==> config.mk <==
export PLATFORM = ihp-sg13g2
export DESIGN_NAME = multicycle_control
export DESIGN_NICKNAME = d
export VERILOG_FILES = /design/src/rtl/mips_pkg.sv /design/src/rtl/retire_counter.sv /design/src/rtl/multicycle_control.sv
export SDC_FILE = /design/constraint.sdc
export NUM_CORES = 1
export LEC_CHECK = 0
export ABC_CLOCK_PERIOD_IN_PS = 1400
export BUFFER_PORTS_ARGS = -buffer_cell sg13g2_buf_2
export CORE_UTILIZATION = 45
export DETAILED_ROUTE_END_ITERATION = 16
export PLACE_DENSITY = 0.8
export REMOVE_ABC_BUFFERS = 1
export SYNTH_ARGS = -nofsm -noshare
export SYNTH_HDL_FRONTEND = slang
export SYNTH_SLANG_ARGS = --single-unit
==> constraint.sdc <==
create_clock -name clk -period 1.4 [get_ports clk]
set_clock_uncertainty 0.15 [all_clocks]
set_input_delay 0.07 -clock clk [delete_from_list [all_inputs] [get_ports clk]]
set_output_delay 0.07 -clock clk [all_outputs]
set_load 0.005 [all_outputs]
==> src/rtl/mips_pkg.sv <==
`default_nettype none
// ============================================================================
//  Module      : mips_pkg
//  Description : Shared definitions for the multi-cycle MIPS sequencer:
//                opcode constants, sequencer state encoding and the datapath
//                mux/ALU select encodings.
//                Optional feature macro: ILLEGAL_TRAP_EN (adds the HALT state).
//  Revision    : 1.0  initial release
// ============================================================================
package mips_pkg;

   // Instruction opcodes (instr[31:26])
   localparam logic [5:0] OP_RTYPE = 6'b000000;
   localparam logic [5:0] OP_LW    = 6'b100011;
   localparam logic [5:0] OP_SW    = 6'b101011;
   localparam logic [5:0] OP_BEQ   = 6'b000100;
   localparam logic [5:0] OP_J     = 6'b000010;

   // ALU operation select
   localparam logic [1:0] ALU_ADD   = 2'b00;
   localparam logic [1:0] ALU_SUB   = 2'b01;
   localparam logic [1:0] ALU_FUNCT = 2'b10;

   // ALU B-operand select
   localparam logic [1:0] SRCB_RT      = 2'b00;
   localparam logic [1:0] SRCB_FOUR    = 2'b01;
   localparam logic [1:0] SRCB_IMM     = 2'b10;
   localparam logic [1:0] SRCB_IMM_SH2 = 2'b11;

   // Next-PC source select
   localparam logic [1:0] PCSRC_ALU    = 2'b00;
   localparam logic [1:0] PCSRC_ALUOUT = 2'b01;
   localparam logic [1:0] PCSRC_JUMP   = 2'b10;

   typedef enum logic [3:0] {
      S_IDLE      = 4'd0,
      S_FETCH     = 4'd1,
      S_DECODE    = 4'd2,
      S_MEM_ADDR  = 4'd3,
      S_MEM_READ  = 4'd4,
      S_MEM_WB    = 4'd5,
      S_MEM_WRITE = 4'd6,
      S_EXECUTE   = 4'd7,
      S_ALU_WB    = 4'd8,
      S_BRANCH    = 4'd9,
`ifdef ILLEGAL_TRAP_EN
      S_JUMP      = 4'd10,
      S_HALT      = 4'd11
`else
      S_JUMP      = 4'd10
`endif
   } state_e;

endpackage : mips_pkg
`default_nettype wire

==> src/rtl/retire_counter.sv <==
`default_nettype none
// ============================================================================
//  Module      : retire_counter
//  Description : CNT_W-bit up-counter with enable and asynchronous
//                active-low clear. Wraps silently modulo 2^CNT_W.
//  Ports       : clk    - rising-edge clock
//                rst_n  - asynchronous active-low clear
//                en     - increment this cycle
//                count  - current count
//  Revision    : 1.0  initial release
// ============================================================================
module retire_counter #(
   parameter int CNT_W = 32
) (
   input  logic             clk,
   input  logic             rst_n,
   input  logic             en,
   output logic [CNT_W-1:0] count
);

   logic [CNT_W-1:0] count_q;
   logic [CNT_W-1:0] count_d;

   always_comb begin
      count_d = count_q;
      if (en) begin
         count_d = count_q + {{(CNT_W-1){1'b0}}, 1'b1};
      end
   end

   always_ff @(posedge clk or negedge rst_n) begin
      if (!rst_n) begin
         count_q <= '0;
      end else begin
         count_q <= count_d;
      end
   end

   assign count = count_q;

endmodule : retire_counter
`default_nettype wire

==> src/rtl/multicycle_control.sv <==
`default_nettype none
// ============================================================================
//  Module      : multicycle_control
//  Description : Multi-cycle MIPS control sequencer. Walks each instruction
//                through fetch/decode/execute/memory/writeback, one datapath
//                step per clock, stalls on mem_ready and counts retirements.
//                Optional feature macro: ILLEGAL_TRAP_EN (unsupported opcodes
//                trap to HALT and set the sticky illegal_op flag).
//  Ports       : clk, rst_n         - clock, async active-low reset
//                opcode, mem_ready  - instruction opcode, memory handshake
//                pc_write .. pc_source - datapath enables and mux selects
//                instr_done         - one-cycle retirement pulse
//                retired_cnt        - retired-instruction count
//                illegal_op         - sticky illegal-opcode flag
//  Revision    : 1.0  initial release
// ============================================================================
module multicycle_control #(
   parameter int CNT_W = 32
) (
   input  logic             clk,
   input  logic             rst_n,
   input  logic [5:0]       opcode,
   input  logic             mem_ready,
   output logic             pc_write,
   output logic             pc_write_cond,
   output logic             ir_write,
   output logic             i_or_d,
   output logic             mem_read,
   output logic             mem_write,
   output logic             mem_to_reg,
   output logic             reg_dst,
   output logic             reg_write,
   output logic             alu_src_a,
   output logic [1:0]       alu_src_b,
   output logic [1:0]       alu_op,
   output logic [1:0]       pc_source,
   output logic             instr_done,
   output logic [CNT_W-1:0] retired_cnt,
   output logic             illegal_op
);

   import mips_pkg::*;

   state_e     state_q, state_d;
   logic [5:0] opcode_q, opcode_d;

   always_comb begin
      state_d       = state_q;
      opcode_d      = opcode_q;
      pc_write      = 1'b0;
      pc_write_cond = 1'b0;
      ir_write      = 1'b0;
      i_or_d        = 1'b0;
      mem_read      = 1'b0;
      mem_write     = 1'b0;
      mem_to_reg    = 1'b0;
      reg_dst       = 1'b0;
      reg_write     = 1'b0;
      alu_src_a     = 1'b0;
      alu_src_b     = SRCB_RT;
      alu_op        = ALU_ADD;
      pc_source     = PCSRC_ALU;
      instr_done    = 1'b0;

      case (state_q)
         S_IDLE: begin
            state_d = S_FETCH;
         end
         S_FETCH: begin
            // PC+4 computed every fetch cycle; IR/PC only commit on the
            // cycle memory actually returns the instruction.
            mem_read  = 1'b1;
            alu_src_b = SRCB_FOUR;
            ir_write  = mem_ready;
            pc_write  = mem_ready;
            if (mem_ready) begin
               state_d = S_DECODE;
            end
         end
         S_DECODE: begin
            // Speculative branch target into ALUOut.
            alu_src_b = SRCB_IMM_SH2;
            opcode_d  = opcode;
            case (opcode)
               OP_RTYPE:     state_d = S_EXECUTE;
               OP_LW, OP_SW: state_d = S_MEM_ADDR;
               OP_BEQ:       state_d = S_BRANCH;
               OP_J:         state_d = S_JUMP;
               default: begin
`ifdef ILLEGAL_TRAP_EN
                  state_d = S_HALT;
`else
                  state_d    = S_FETCH;
                  instr_done = 1'b1;
`endif
               end
            endcase
         end
         S_MEM_ADDR: begin
            alu_src_a = 1'b1;
            alu_src_b = SRCB_IMM;
            // Only lw/sw reach here, so the latched opcode picks the access.
            state_d   = (opcode_q == OP_SW) ? S_MEM_WRITE : S_MEM_READ;
         end
         S_MEM_READ: begin
            mem_read = 1'b1;
            i_or_d   = 1'b1;
            if (mem_ready) begin
               state_d = S_MEM_WB;
            end
         end
         S_MEM_WB: begin
            reg_write  = 1'b1;
            mem_to_reg = 1'b1;
            instr_done = 1'b1;
            state_d    = S_FETCH;
         end
         S_MEM_WRITE: begin
            mem_write = 1'b1;
            i_or_d    = 1'b1;
            if (mem_ready) begin
               instr_done = 1'b1;
               state_d    = S_FETCH;
            end
         end
         S_EXECUTE: begin
            alu_src_a = 1'b1;
            alu_op    = ALU_FUNCT;
            state_d   = S_ALU_WB;
         end
         S_ALU_WB: begin
            reg_write  = 1'b1;
            reg_dst    = 1'b1;
            instr_done = 1'b1;
            state_d    = S_FETCH;
         end
         S_BRANCH: begin
            alu_src_a     = 1'b1;
            alu_op        = ALU_SUB;
            pc_write_cond = 1'b1;
            pc_source     = PCSRC_ALUOUT;
            instr_done    = 1'b1;
            state_d       = S_FETCH;
         end
         S_JUMP: begin
            pc_write   = 1'b1;
            pc_source  = PCSRC_JUMP;
            instr_done = 1'b1;
            state_d    = S_FETCH;
         end
`ifdef ILLEGAL_TRAP_EN
         S_HALT: begin
            state_d = S_HALT;
         end
`endif
         default: begin
            state_d = S_IDLE;
         end
      endcase
   end

   always_ff @(posedge clk or negedge rst_n) begin
      if (!rst_n) begin
         state_q  <= S_IDLE;
         opcode_q <= '0;
      end else begin
         state_q  <= state_d;
         opcode_q <= opcode_d;
      end
   end

`ifdef ILLEGAL_TRAP_EN
   logic illegal_q, illegal_d;

   always_comb begin
      illegal_d = illegal_q | (state_d == S_HALT);
   end

   always_ff @(posedge clk or negedge rst_n) begin
      if (!rst_n) begin
         illegal_q <= 1'b0;
      end else begin
         illegal_q <= illegal_d;
      end
   end

   assign illegal_op = illegal_q;
`else
   assign illegal_op = 1'b0;
`endif

   retire_counter #(
      .CNT_W (CNT_W)
   ) u_retire_counter (
      .clk   (clk),
      .rst_n (rst_n),
      .en    (instr_done),
      .count (retired_cnt)
   );

endmodule : multicycle_control
`default_nettype wire

==> flow_summary.ini, run 1 <==
[floorplanning]
core_um2 = 9210
pin_count = 59
dieArea_um2 = 17700
die_h_um = 133
die_w_um = 133
start_util_pct = 47.0
taps = 0
rows = 25

[setup_path]
critPathMaxFanout = 5
critPathArrivalTime_ns = 1.34
worstPathCellList = dlygate4sd3_1 > buf_2 > nand3b_1 > a21oi_2 > o21ai_1 > buf_2 > buf_1 > a21oi_2 > xor2_1
crit_end = u_retire_counter.count[26]
cp.depth = 9
cp_num_buf_inv = 4
path_class = input pin to register
required_ns = 1.36
worstReg2RegStart = u_retire_counter.count[10]
cpLargestDelayFamily = buffers and inverters
rr_endpoint = u_retire_counter.count[27]
worst_setup_path_end_kind = register
crit_path_top_delay_cell = dlygate4sd3_1
max_stage_delay_ns = 0.35
r2r_cells = 7
rrSetupSlack_ns = 0.03
crit_path_start = mem_ready
worstSetupStartpointType = input pin

[final_layout]
fin_area_um2 = 5660
n_antenna_cell = 0
nets = 393
seq_area_um2 = 2060
syn2layout_area_growth_pct = 30.6
fillers = 480
fin_util_pct = 61.4
layout-drive-gt1-share_pct = 29.9
multiInputGateArea_um2 = 2090

[timing]
hold_viol = 0
period_needed_ns = 1.39
timing.fmax_ghz = 0.721
rsz0062_at_grt = yes
tightest_slew_ns = 0.260
setup_violations = 0
slew_viol_final = 0
drv_fanout = 0
slew_headroom_pct = 89.6
holdWs_ns = 0.0588
fin_setup_tns_ns = 0
fin_crit_sh_pct = 99.0

[drt]
dr_total_vias = 2219
wl_metal4_um = 341
drc = 0
wl_um = 9160
drtIter0Drc = 128
drt-pass1-iter-count = 4
metal3_length_um = 3650
wl_per_cell_um = 23.6
vias_per_cell = 5.72
ant_nets = 0
metal2_length_um = 5160

[min_path]
holdPathStages = 5
hold_class = input pin to register

[flow_run]
maxCapViolCount = 0

[clock_tree]
clock_path_buffers = 2
cts_root_buf = buf_4
cts_tree = built
clk_pin_slew_ns = 0.05
cts_sinks = 42
insertion_delay_ns = 0.23
cts_max_level = 3
cts_made_buffers = 9

[yosys]
synthTopCellsByArea = dfrbpq_1, xor2_1, a21oi_2
synth_area_um2 = 4330
synth.distinct_cells = 32
synth_top_area_cell = dfrbpq_1
yosysSeqAreaShare_pct = 47.5
yosys-top-cells-count = dfrbpq_1, xor2_1, a21oi_2, nand3_1, nand4_1
yosysWarnings = 1
yosysMostFrequentCell = dfrbpq_1
avgSynthCellArea_um2 = 17.4
netlist_instances = 249
ys_seq_elements = 42
ys.flop_type = dfrbpq_1
synth_top_area_share_pct = 47.5

[placement]
place.gp.congestion = 0.473
dp_hpwl_um = 6890
port_buffers = 57
placed_cell_area_um2 = 5160

[global_routing]
grt_start_max_net_pins = 9
grt_pass1_vias = 2220
grt-ovfl-total = 0
grtUsageTotal_pct = 7.17
antenna_found_initial = 0
grt_pass1_wl_um = 14100

[power]
peakVddDrop_uv = 8310
cellPowerDensity_nw_per_um2 = 668
power.leakage_nw = 256
finalPower_mw = 3.78

[outcome]
status = complete, no violations
==> timing repair <==
| action | in CTS | in global routing |
|---|---|---|
| gates resized for setup | 2 | 15 |
| hold buffers | 9 | 1 |
| gates cloned | 0 | 0 |
| setup endpoints to repair | 7 | 30 |
| pin swaps | 3 | 14 |
| setup buffers | 2 | 12 |
| endpoints found under the hold margin | 16 | 3 |
==> per-layer routing <==
layer | vias to the layer above | share of wire (%) | global-route usage, %
Metal1 | 1176 | - | -
Metal2 | 976 | 56 | 20.2
Metal3 | 67 | 40 | 9.78
Metal4 | 0 | 3.7 | 0
Metal5 | - | 0 | 0
==> area by class of cell <==
type                            instances  area share, %
Clock buffer                            9           2.31
Clock inverter                          6          0.577
Inverter                                8          0.770
Multi-Input combinational cell        183           36.9
Sequential cell                        42           36.5
Tie cell                                1          0.128
Timing Repair Buffer                  139           22.8
==> cells by family after synthesis <==
group	synth area share, %
AND/OR/NAND/NOR	22.2
AO/OA/AOI/OAI	12.2
flip-flops	47.5
XOR/XNOR	11.4
buffers and inverters	4.86
multiplexers	1.68
other	0.168
==> cell usage in the layout (no fill, tap or decap), drive strengths merged, types with 6 or more instances in the layout <==
cell type	Yosys	layout
xor2	30	30
and2	7	7
dlygate4sd3	0	9
a21oi	35	35
nor2	12	12
nand2b	7	7
nand3	19	19
nand4	17	17
dfrbpq	42	42
buf	15	139
inv	8	14
nand2	15	15
o21ai	9	9
nor4	6	6
==> tightest hold or removal path, delay by kind of cell <==
kind	cells	cell delay [ns]
simple gates	2	0.14
buf+inv	1	0.07
compound gates	2	0.13
==> stage by stage <==
step                instances  setup slack [ns]
floorplan                 234             -1.03
global placement          350          -0.00117
detailed placement        350           -0.0620
CTS                       376          0.000626
global route              388           -0.0540
finish                    388            0.0139
==> worst min-delay path by stage <==
stage | slack (ns) | to | start
global placement | 0.12 | u_retire_counter.count[31] | u_retire_counter.count[31]
CTS | 0.04 | state_q[1] | opcode[4]
global route | 0.08 | state_q[1] | opcode[4]
finish | 0.06 | state_q[1] | opcode[4]
detailed placement | 0.12 | u_retire_counter.count[31] | u_retire_counter.count[31]
floorplan | 0.02 | opcode_q[0] | rst_n
==> state kept, by name (all words and copies together), names as in the netlist <==
register and flops:
opcode_q 6, state_q 4, u_retire_counter.count 32
==> where the power goes <==
part | internal [mW] | total (mW) | switching [mW]
clock network | 0.249 | 0.524 | 0.275
registers | 1.97 | 2.11 | 0.131
logic | 0.552 | 1.15 | 0.598
Power figures use the tool's default switching activity.
==> inputs of run 2 (changes only) <==
ABC_CLOCK_PERIOD_IN_PS = 1250   (was 1400)
PLACE_DENSITY = 0.83   (was 0.8)
SETUP_SLACK_MARGIN = 0.05   (was not set)
clock period = 1.25 ns   (was 1.4 ns; I/O delays follow)
==> flow_summary.ini, run 2 (synthesis results as in run 1) <==
[floorplanning]
dieArea_um2 = 17700
die_w_um = 133
die_h_um = 133
taps = 0
pin_count = 59
rows = 25
start_util_pct = 47.0
core_um2 = 9210

[min_path]
hold_class = input pin to register
min_to = state_q[3]
holdPathStages = 5
worstHoldStart = opcode[1]

[power]
peakVddDrop_uv = 7450
cellPowerDensity_nw_per_um2 = 763
power.leakage_nw = 239
finalPower_mw = 4.82

[setup_path]
cpLargestDelayFamily = simple AND/OR/NAND/NOR gates
crit_path_top_delay_cell = dfrbpq_1
cp.depth = 8
r2r_cells = 8
required_ns = 1.20
worstReg2RegStart = u_retire_counter.count[13]
worstSetupStartpointType = register
critPathArrivalTime_ns = 1.40
worst_setup_path_end_kind = register
rr_endpoint = u_retire_counter.count[30]
cp_num_buf_inv = 3
rrSetupSlack_ns = -0.20
critPathMaxFanout = 5
crit_top_cell = nand4_1
path_class = register to register
max_stage_delay_ns = 0.20
worstPathCellList = nand4_1 > buf_4 > buf_8 > nor4_2 > buf_2 > nand4_1 > a21oi_1 > xor2_1

[placement]
place.gp.congestion = 0.473
post-place-cells = 370
dp_slack_ns = -0.174
dp_hpwl_um = 7420
placed_cell_area_um2 = 5430
port_buffers = 57

[clock_tree]
cts_root_buf = buf_4
clock_path_buffers = 2
cts_sinks = 42
clk_pin_slew_ns = 0.05
cts_max_level = 3
insertion_delay_ns = 0.23
cts_tree = built
cts_made_buffers = 9

[global_routing]
metal2_usage_pct = 24.3
use_metal4_pct = 1.01
grt-ovfl-total = 0
grtUsageTotal_pct = 8.80
grt_pass1_vias = 2504
grt-busiest-layer = Metal2
grt_pass1_wl_um = 17300
grt_start_max_net_pins = 9
use_metal3_pct = 11.6
antenna_found_initial = 0

[drt]
wl_per_cell_um = 28.7
vias_per_cell = 6.23
drtIter0Drc = 203
dr_total_vias = 2621
drc = 0
wl_um = 12100
ant_nets = 0
drt-pass1-iter-count = 4

[final_layout]
n_antenna_cell = 0
stdcell_count = 421
layout.cells.most_common = buf_2
fin_util_pct = 68.5
nets = 426
syn2layout_area_growth_pct = 45.8
largest_reg_flops = 32
final_cell_mix = buf_2, buf_1, dfrbpq_1
fin_area_um2 = 6310
layout-drive-gt1-share_pct = 38.5

[timing]
setup_violations = 33
fin_crit_sh_pct = 116
drv_fanout = 0
holdWs_ns = 0.0227
timing.fmax_ghz = 0.690
fin_setup_tns_ns = -2.76
period_needed_ns = 1.45
rsz0062_at_grt = yes
slew_headroom_pct = 85.8
finalWorstSetupSlack_ns = -0.199
tightest_slew_ns = 0.356
hold_viol = 0
slew_viol_final = 0

[flow_run]
maxCapViolCount = 0

[outcome]
status = finished with violations
violations = negative setup slack
[run 2: cell count changes in the layout (fill, tap and decap cells not counted), sizes merged]
cell and delta:
dlygate4sd3 +1, buf +32
[run 2: area by class of cell]
type                            count  area [um2]
Clock buffer                        9         131
Clock inverter                      6        32.7
Fill cell                         383        2900
Inverter                            8        45.4
Multi-Input combinational cell    183        2180
Sequential cell                    42        2070
Tie cell                            1        7.26
Timing Repair Buffer              172        1850
[run 2: what timing repair did]
action / in CTS / in global routing
setup endpoints to repair: 36 / 48
setup buffers: 12 / 19
cloned: 0 / 0
hold buffers: 10 / 0
hold endpoints to repair: 12 / 0
pin swaps: 19 / 24
resized for setup: 36 / 32
[run 2: worst max-delay path by stage]
stage | startpoint | to | slack [ns]
final | u_retire_counter.count[13] | u_retire_counter.count[30] | -0.20
after global routing | u_retire_counter.count[13] | u_retire_counter.count[30] | -0.29
after CTS | u_retire_counter.count[10] | u_retire_counter.count[17] | -0.11
after detailed placement | u_retire_counter.count[2] | u_retire_counter.count[27] | -0.17
after global placement | u_retire_counter.count[2] | u_retire_counter.count[27] | -0.08
after floorplan | state_q[0] | u_retire_counter.count[29] | -1.18
[run 2: worst reg2reg max path, delay by kind of cell, from the launching register on]
family / cells / stage delay (ns)
flops: 1 / 0.20
xor+xnor: 1 / 0.13
buf+inv: 3 / 0.33
compound gates: 1 / 0.12
simple gates: 3 / 0.38
[run 2: power by group]
| group | switching [mW] | total [mW] | internal, mW |
|---|---|---|---|
| sequential | 0.133 | 2.35 | 2.22 |
| clock | 0.342 | 0.622 | 0.280 |
| combinational | 0.912 | 1.84 | 0.932 |
[run 2: per-layer routing]
metal / vias to the layer above / wire length (um)
Metal1: 1242 / -
Metal2: 1221 / 6580
Metal3: 147 / 4430
Metal4: 11 / 1020
Metal5: - / 49
==> inputs of run 3 (changes only) <==
PLACE_DENSITY = not set   (was 0.83)
PLACE_DENSITY_LB_ADDON = 0.12   (was not set)
==> flow_summary.ini, run 3 (synthesis results as in run 1) <==
[outcome]
status = finished with violations
violations = negative setup slack

[timing]
hold_viol = 0
slew_headroom_pct = 90.5
finalWorstSetupSlack_ns = -0.0473
rsz0062_at_grt = yes
timing.fmax_ghz = 0.771
drv_fanout = 0
period_needed_ns = 1.30
setup_violations = 24
tightest_slew_ns = 0.238
slew_viol_final = 0
fin_crit_sh_pct = 104
fin_setup_tns_ns = -0.444

[final_layout]
layout-drive-gt1-share_pct = 37.6
final_cell_mix = buf_2, buf_1, dfrbpq_1
fillers = 462
syn2layout_area_growth_pct = 41.8
stdcell_count = 410
layout.cells.most_common = buf_2
n_antenna_cell = 0
nets = 415
largest_reg_flops = 32

[drt]
ant_nets = 0
drtIter0Drc = 100
drt-pass1-iter-count = 4
wl_um = 9030
vias_per_cell = 5.48
dr_total_vias = 2248
drc = 0
wl_per_cell_um = 22.0

[setup_path]
path_class = register to register
max_stage_delay_ns = 0.20
required_ns = 1.19
crit_path_top_delay_cell = dfrbpq_1
worstPathCellList = nand4_1 > buf_4 > nor4_2 > buf_2 > nand3_1 > a21oi_2 > xor2_1
critPathArrivalTime_ns = 1.24
worstSetupStartpointType = register
worst_setup_path_end_kind = register
critPathMaxFanout = 8
r2r_cells = 7

[power]
peakVddDrop_uv = 7260
cellPowerDensity_nw_per_um2 = 738
power.leakage_nw = 234

[floorplanning]
dieArea_um2 = 17700
die_h_um = 133
die_w_um = 133
core_um2 = 9210
rows = 25
taps = 0
start_util_pct = 47.0
pin_count = 59

[global_routing]
grt-ovfl-total = 0
antenna_found_initial = 0
grt_pass1_wl_um = 14500
grt_pass1_vias = 2388
grtUsageTotal_pct = 7.24
grt_start_max_net_pins = 9

[clock_tree]
cts_sinks = 42
cts_max_level = 3
cts_made_buffers = 9
cts_tree = built
clock_path_buffers = 2
clk_pin_slew_ns = 0.05
cts_root_buf = buf_4
insertion_delay_ns = 0.22

[placement]
post-place-cells = 371
port_buffers = 57
place.gp.congestion = 0.481
dp_hpwl_um = 6770

[flow_run]
maxCapViolCount = 0

[min_path]
holdPathStages = 5
hold_class = input pin to register
-- run 3: cell types whose count changed in the layout (fill, tap and decap cells not counted), sizes merged --
| cell | delta |
|---|---|
| dlygate4sd3 | -1 |
| buf | -10 |
-- run 3: per-layer routing --
metal / global-route usage, % / routed length, um / vias to the layer above
Metal3: 12.3 / 4300 / 21
Metal1: - / - / 1224
Metal4: 0.478 / 159 / 0
Metal2: 16.7 / 4580 / 1003
Metal5: 0 / 0 / -
-- run 3: what timing repair did --
| action | 4_1_cts | 5_1_grt |
|---|---|---|
| setup endpoints to repair | 35 | 42 |
| pin swaps | 17 | 13 |
| endpoints found under the hold margin | 11 | 0 |
| hold buffers | 9 | 0 |
| setup buffers | 12 | 5 |
| gates resized for setup | 32 | 20 |
-- run 3: area by class of cell --
| class | instances | area, um2 | share of cell area, % |
|---|---|---|---|
| Clock buffer | 9 | 131 | 2.13 |
| Clock inverter | 6 | 32.7 | 0.532 |
| Tie cell | 1 | 7.26 | 0.118 |
| Multi-Input combinational cell | 183 | 2160 | 35.2 |
| Inverter | 8 | 45.4 | 0.739 |
| Sequential cell | 42 | 2070 | 33.7 |
| Timing Repair Buffer | 161 | 1690 | 27.5 |
-- run 3: report_power, final --
part / internal, mW / total [mW] / switching, mW
sequential: 2.21 / 2.34 / 0.124
combinational: 0.841 / 1.61 / 0.766
clock: 0.279 / 0.585 / 0.305
-- run 3: final timing paths --
kind / startpoint / to / slack [ns]
max: u_retire_counter.count[11] / u_retire_counter.count[23] / -0.05
min: opcode[3] / state_q[3] / 0.02
max reg2reg: u_retire_counter.count[11] / u_retire_counter.count[23] / -0.05
min reg2reg: u_retire_counter.count[31] / u_retire_counter.count[31] / 0.12
max in group asynchronous: rst_n / u_retire_counter.count[11] / 0.35
min in group asynchronous: rst_n / u_retire_counter.count[31] / 0.29
-- run 3: critical path: cells and delay by family (launching register included) --
kind | cells | cell delay [ns]
buffers and inverters | 2 | 0.26
DFF | 1 | 0.20
xor gates and xnor gates | 1 | 0.12
AOI/OAI and AO/OA | 1 | 0.08
and+or+nand+nor | 3 | 0.37
-- run 3: stage by stage --
stage	utilization [%]	power, mW	hold slack, ns	setup slack (ns)	area [um2]
after floorplan	-	2.97	0.00951	-1.18	4160
after global placement	59.2	3.72	0.116	-0.0664	5450
after detailed placement	59.2	3.73	0.118	-0.0846	5450
after CTS	65.6	4.49	0.00101	-0.0476	6040
after global routing	66.7	4.79	0.0158	-0.156	6140
final	66.7	4.53	0.0160	-0.0473	6140
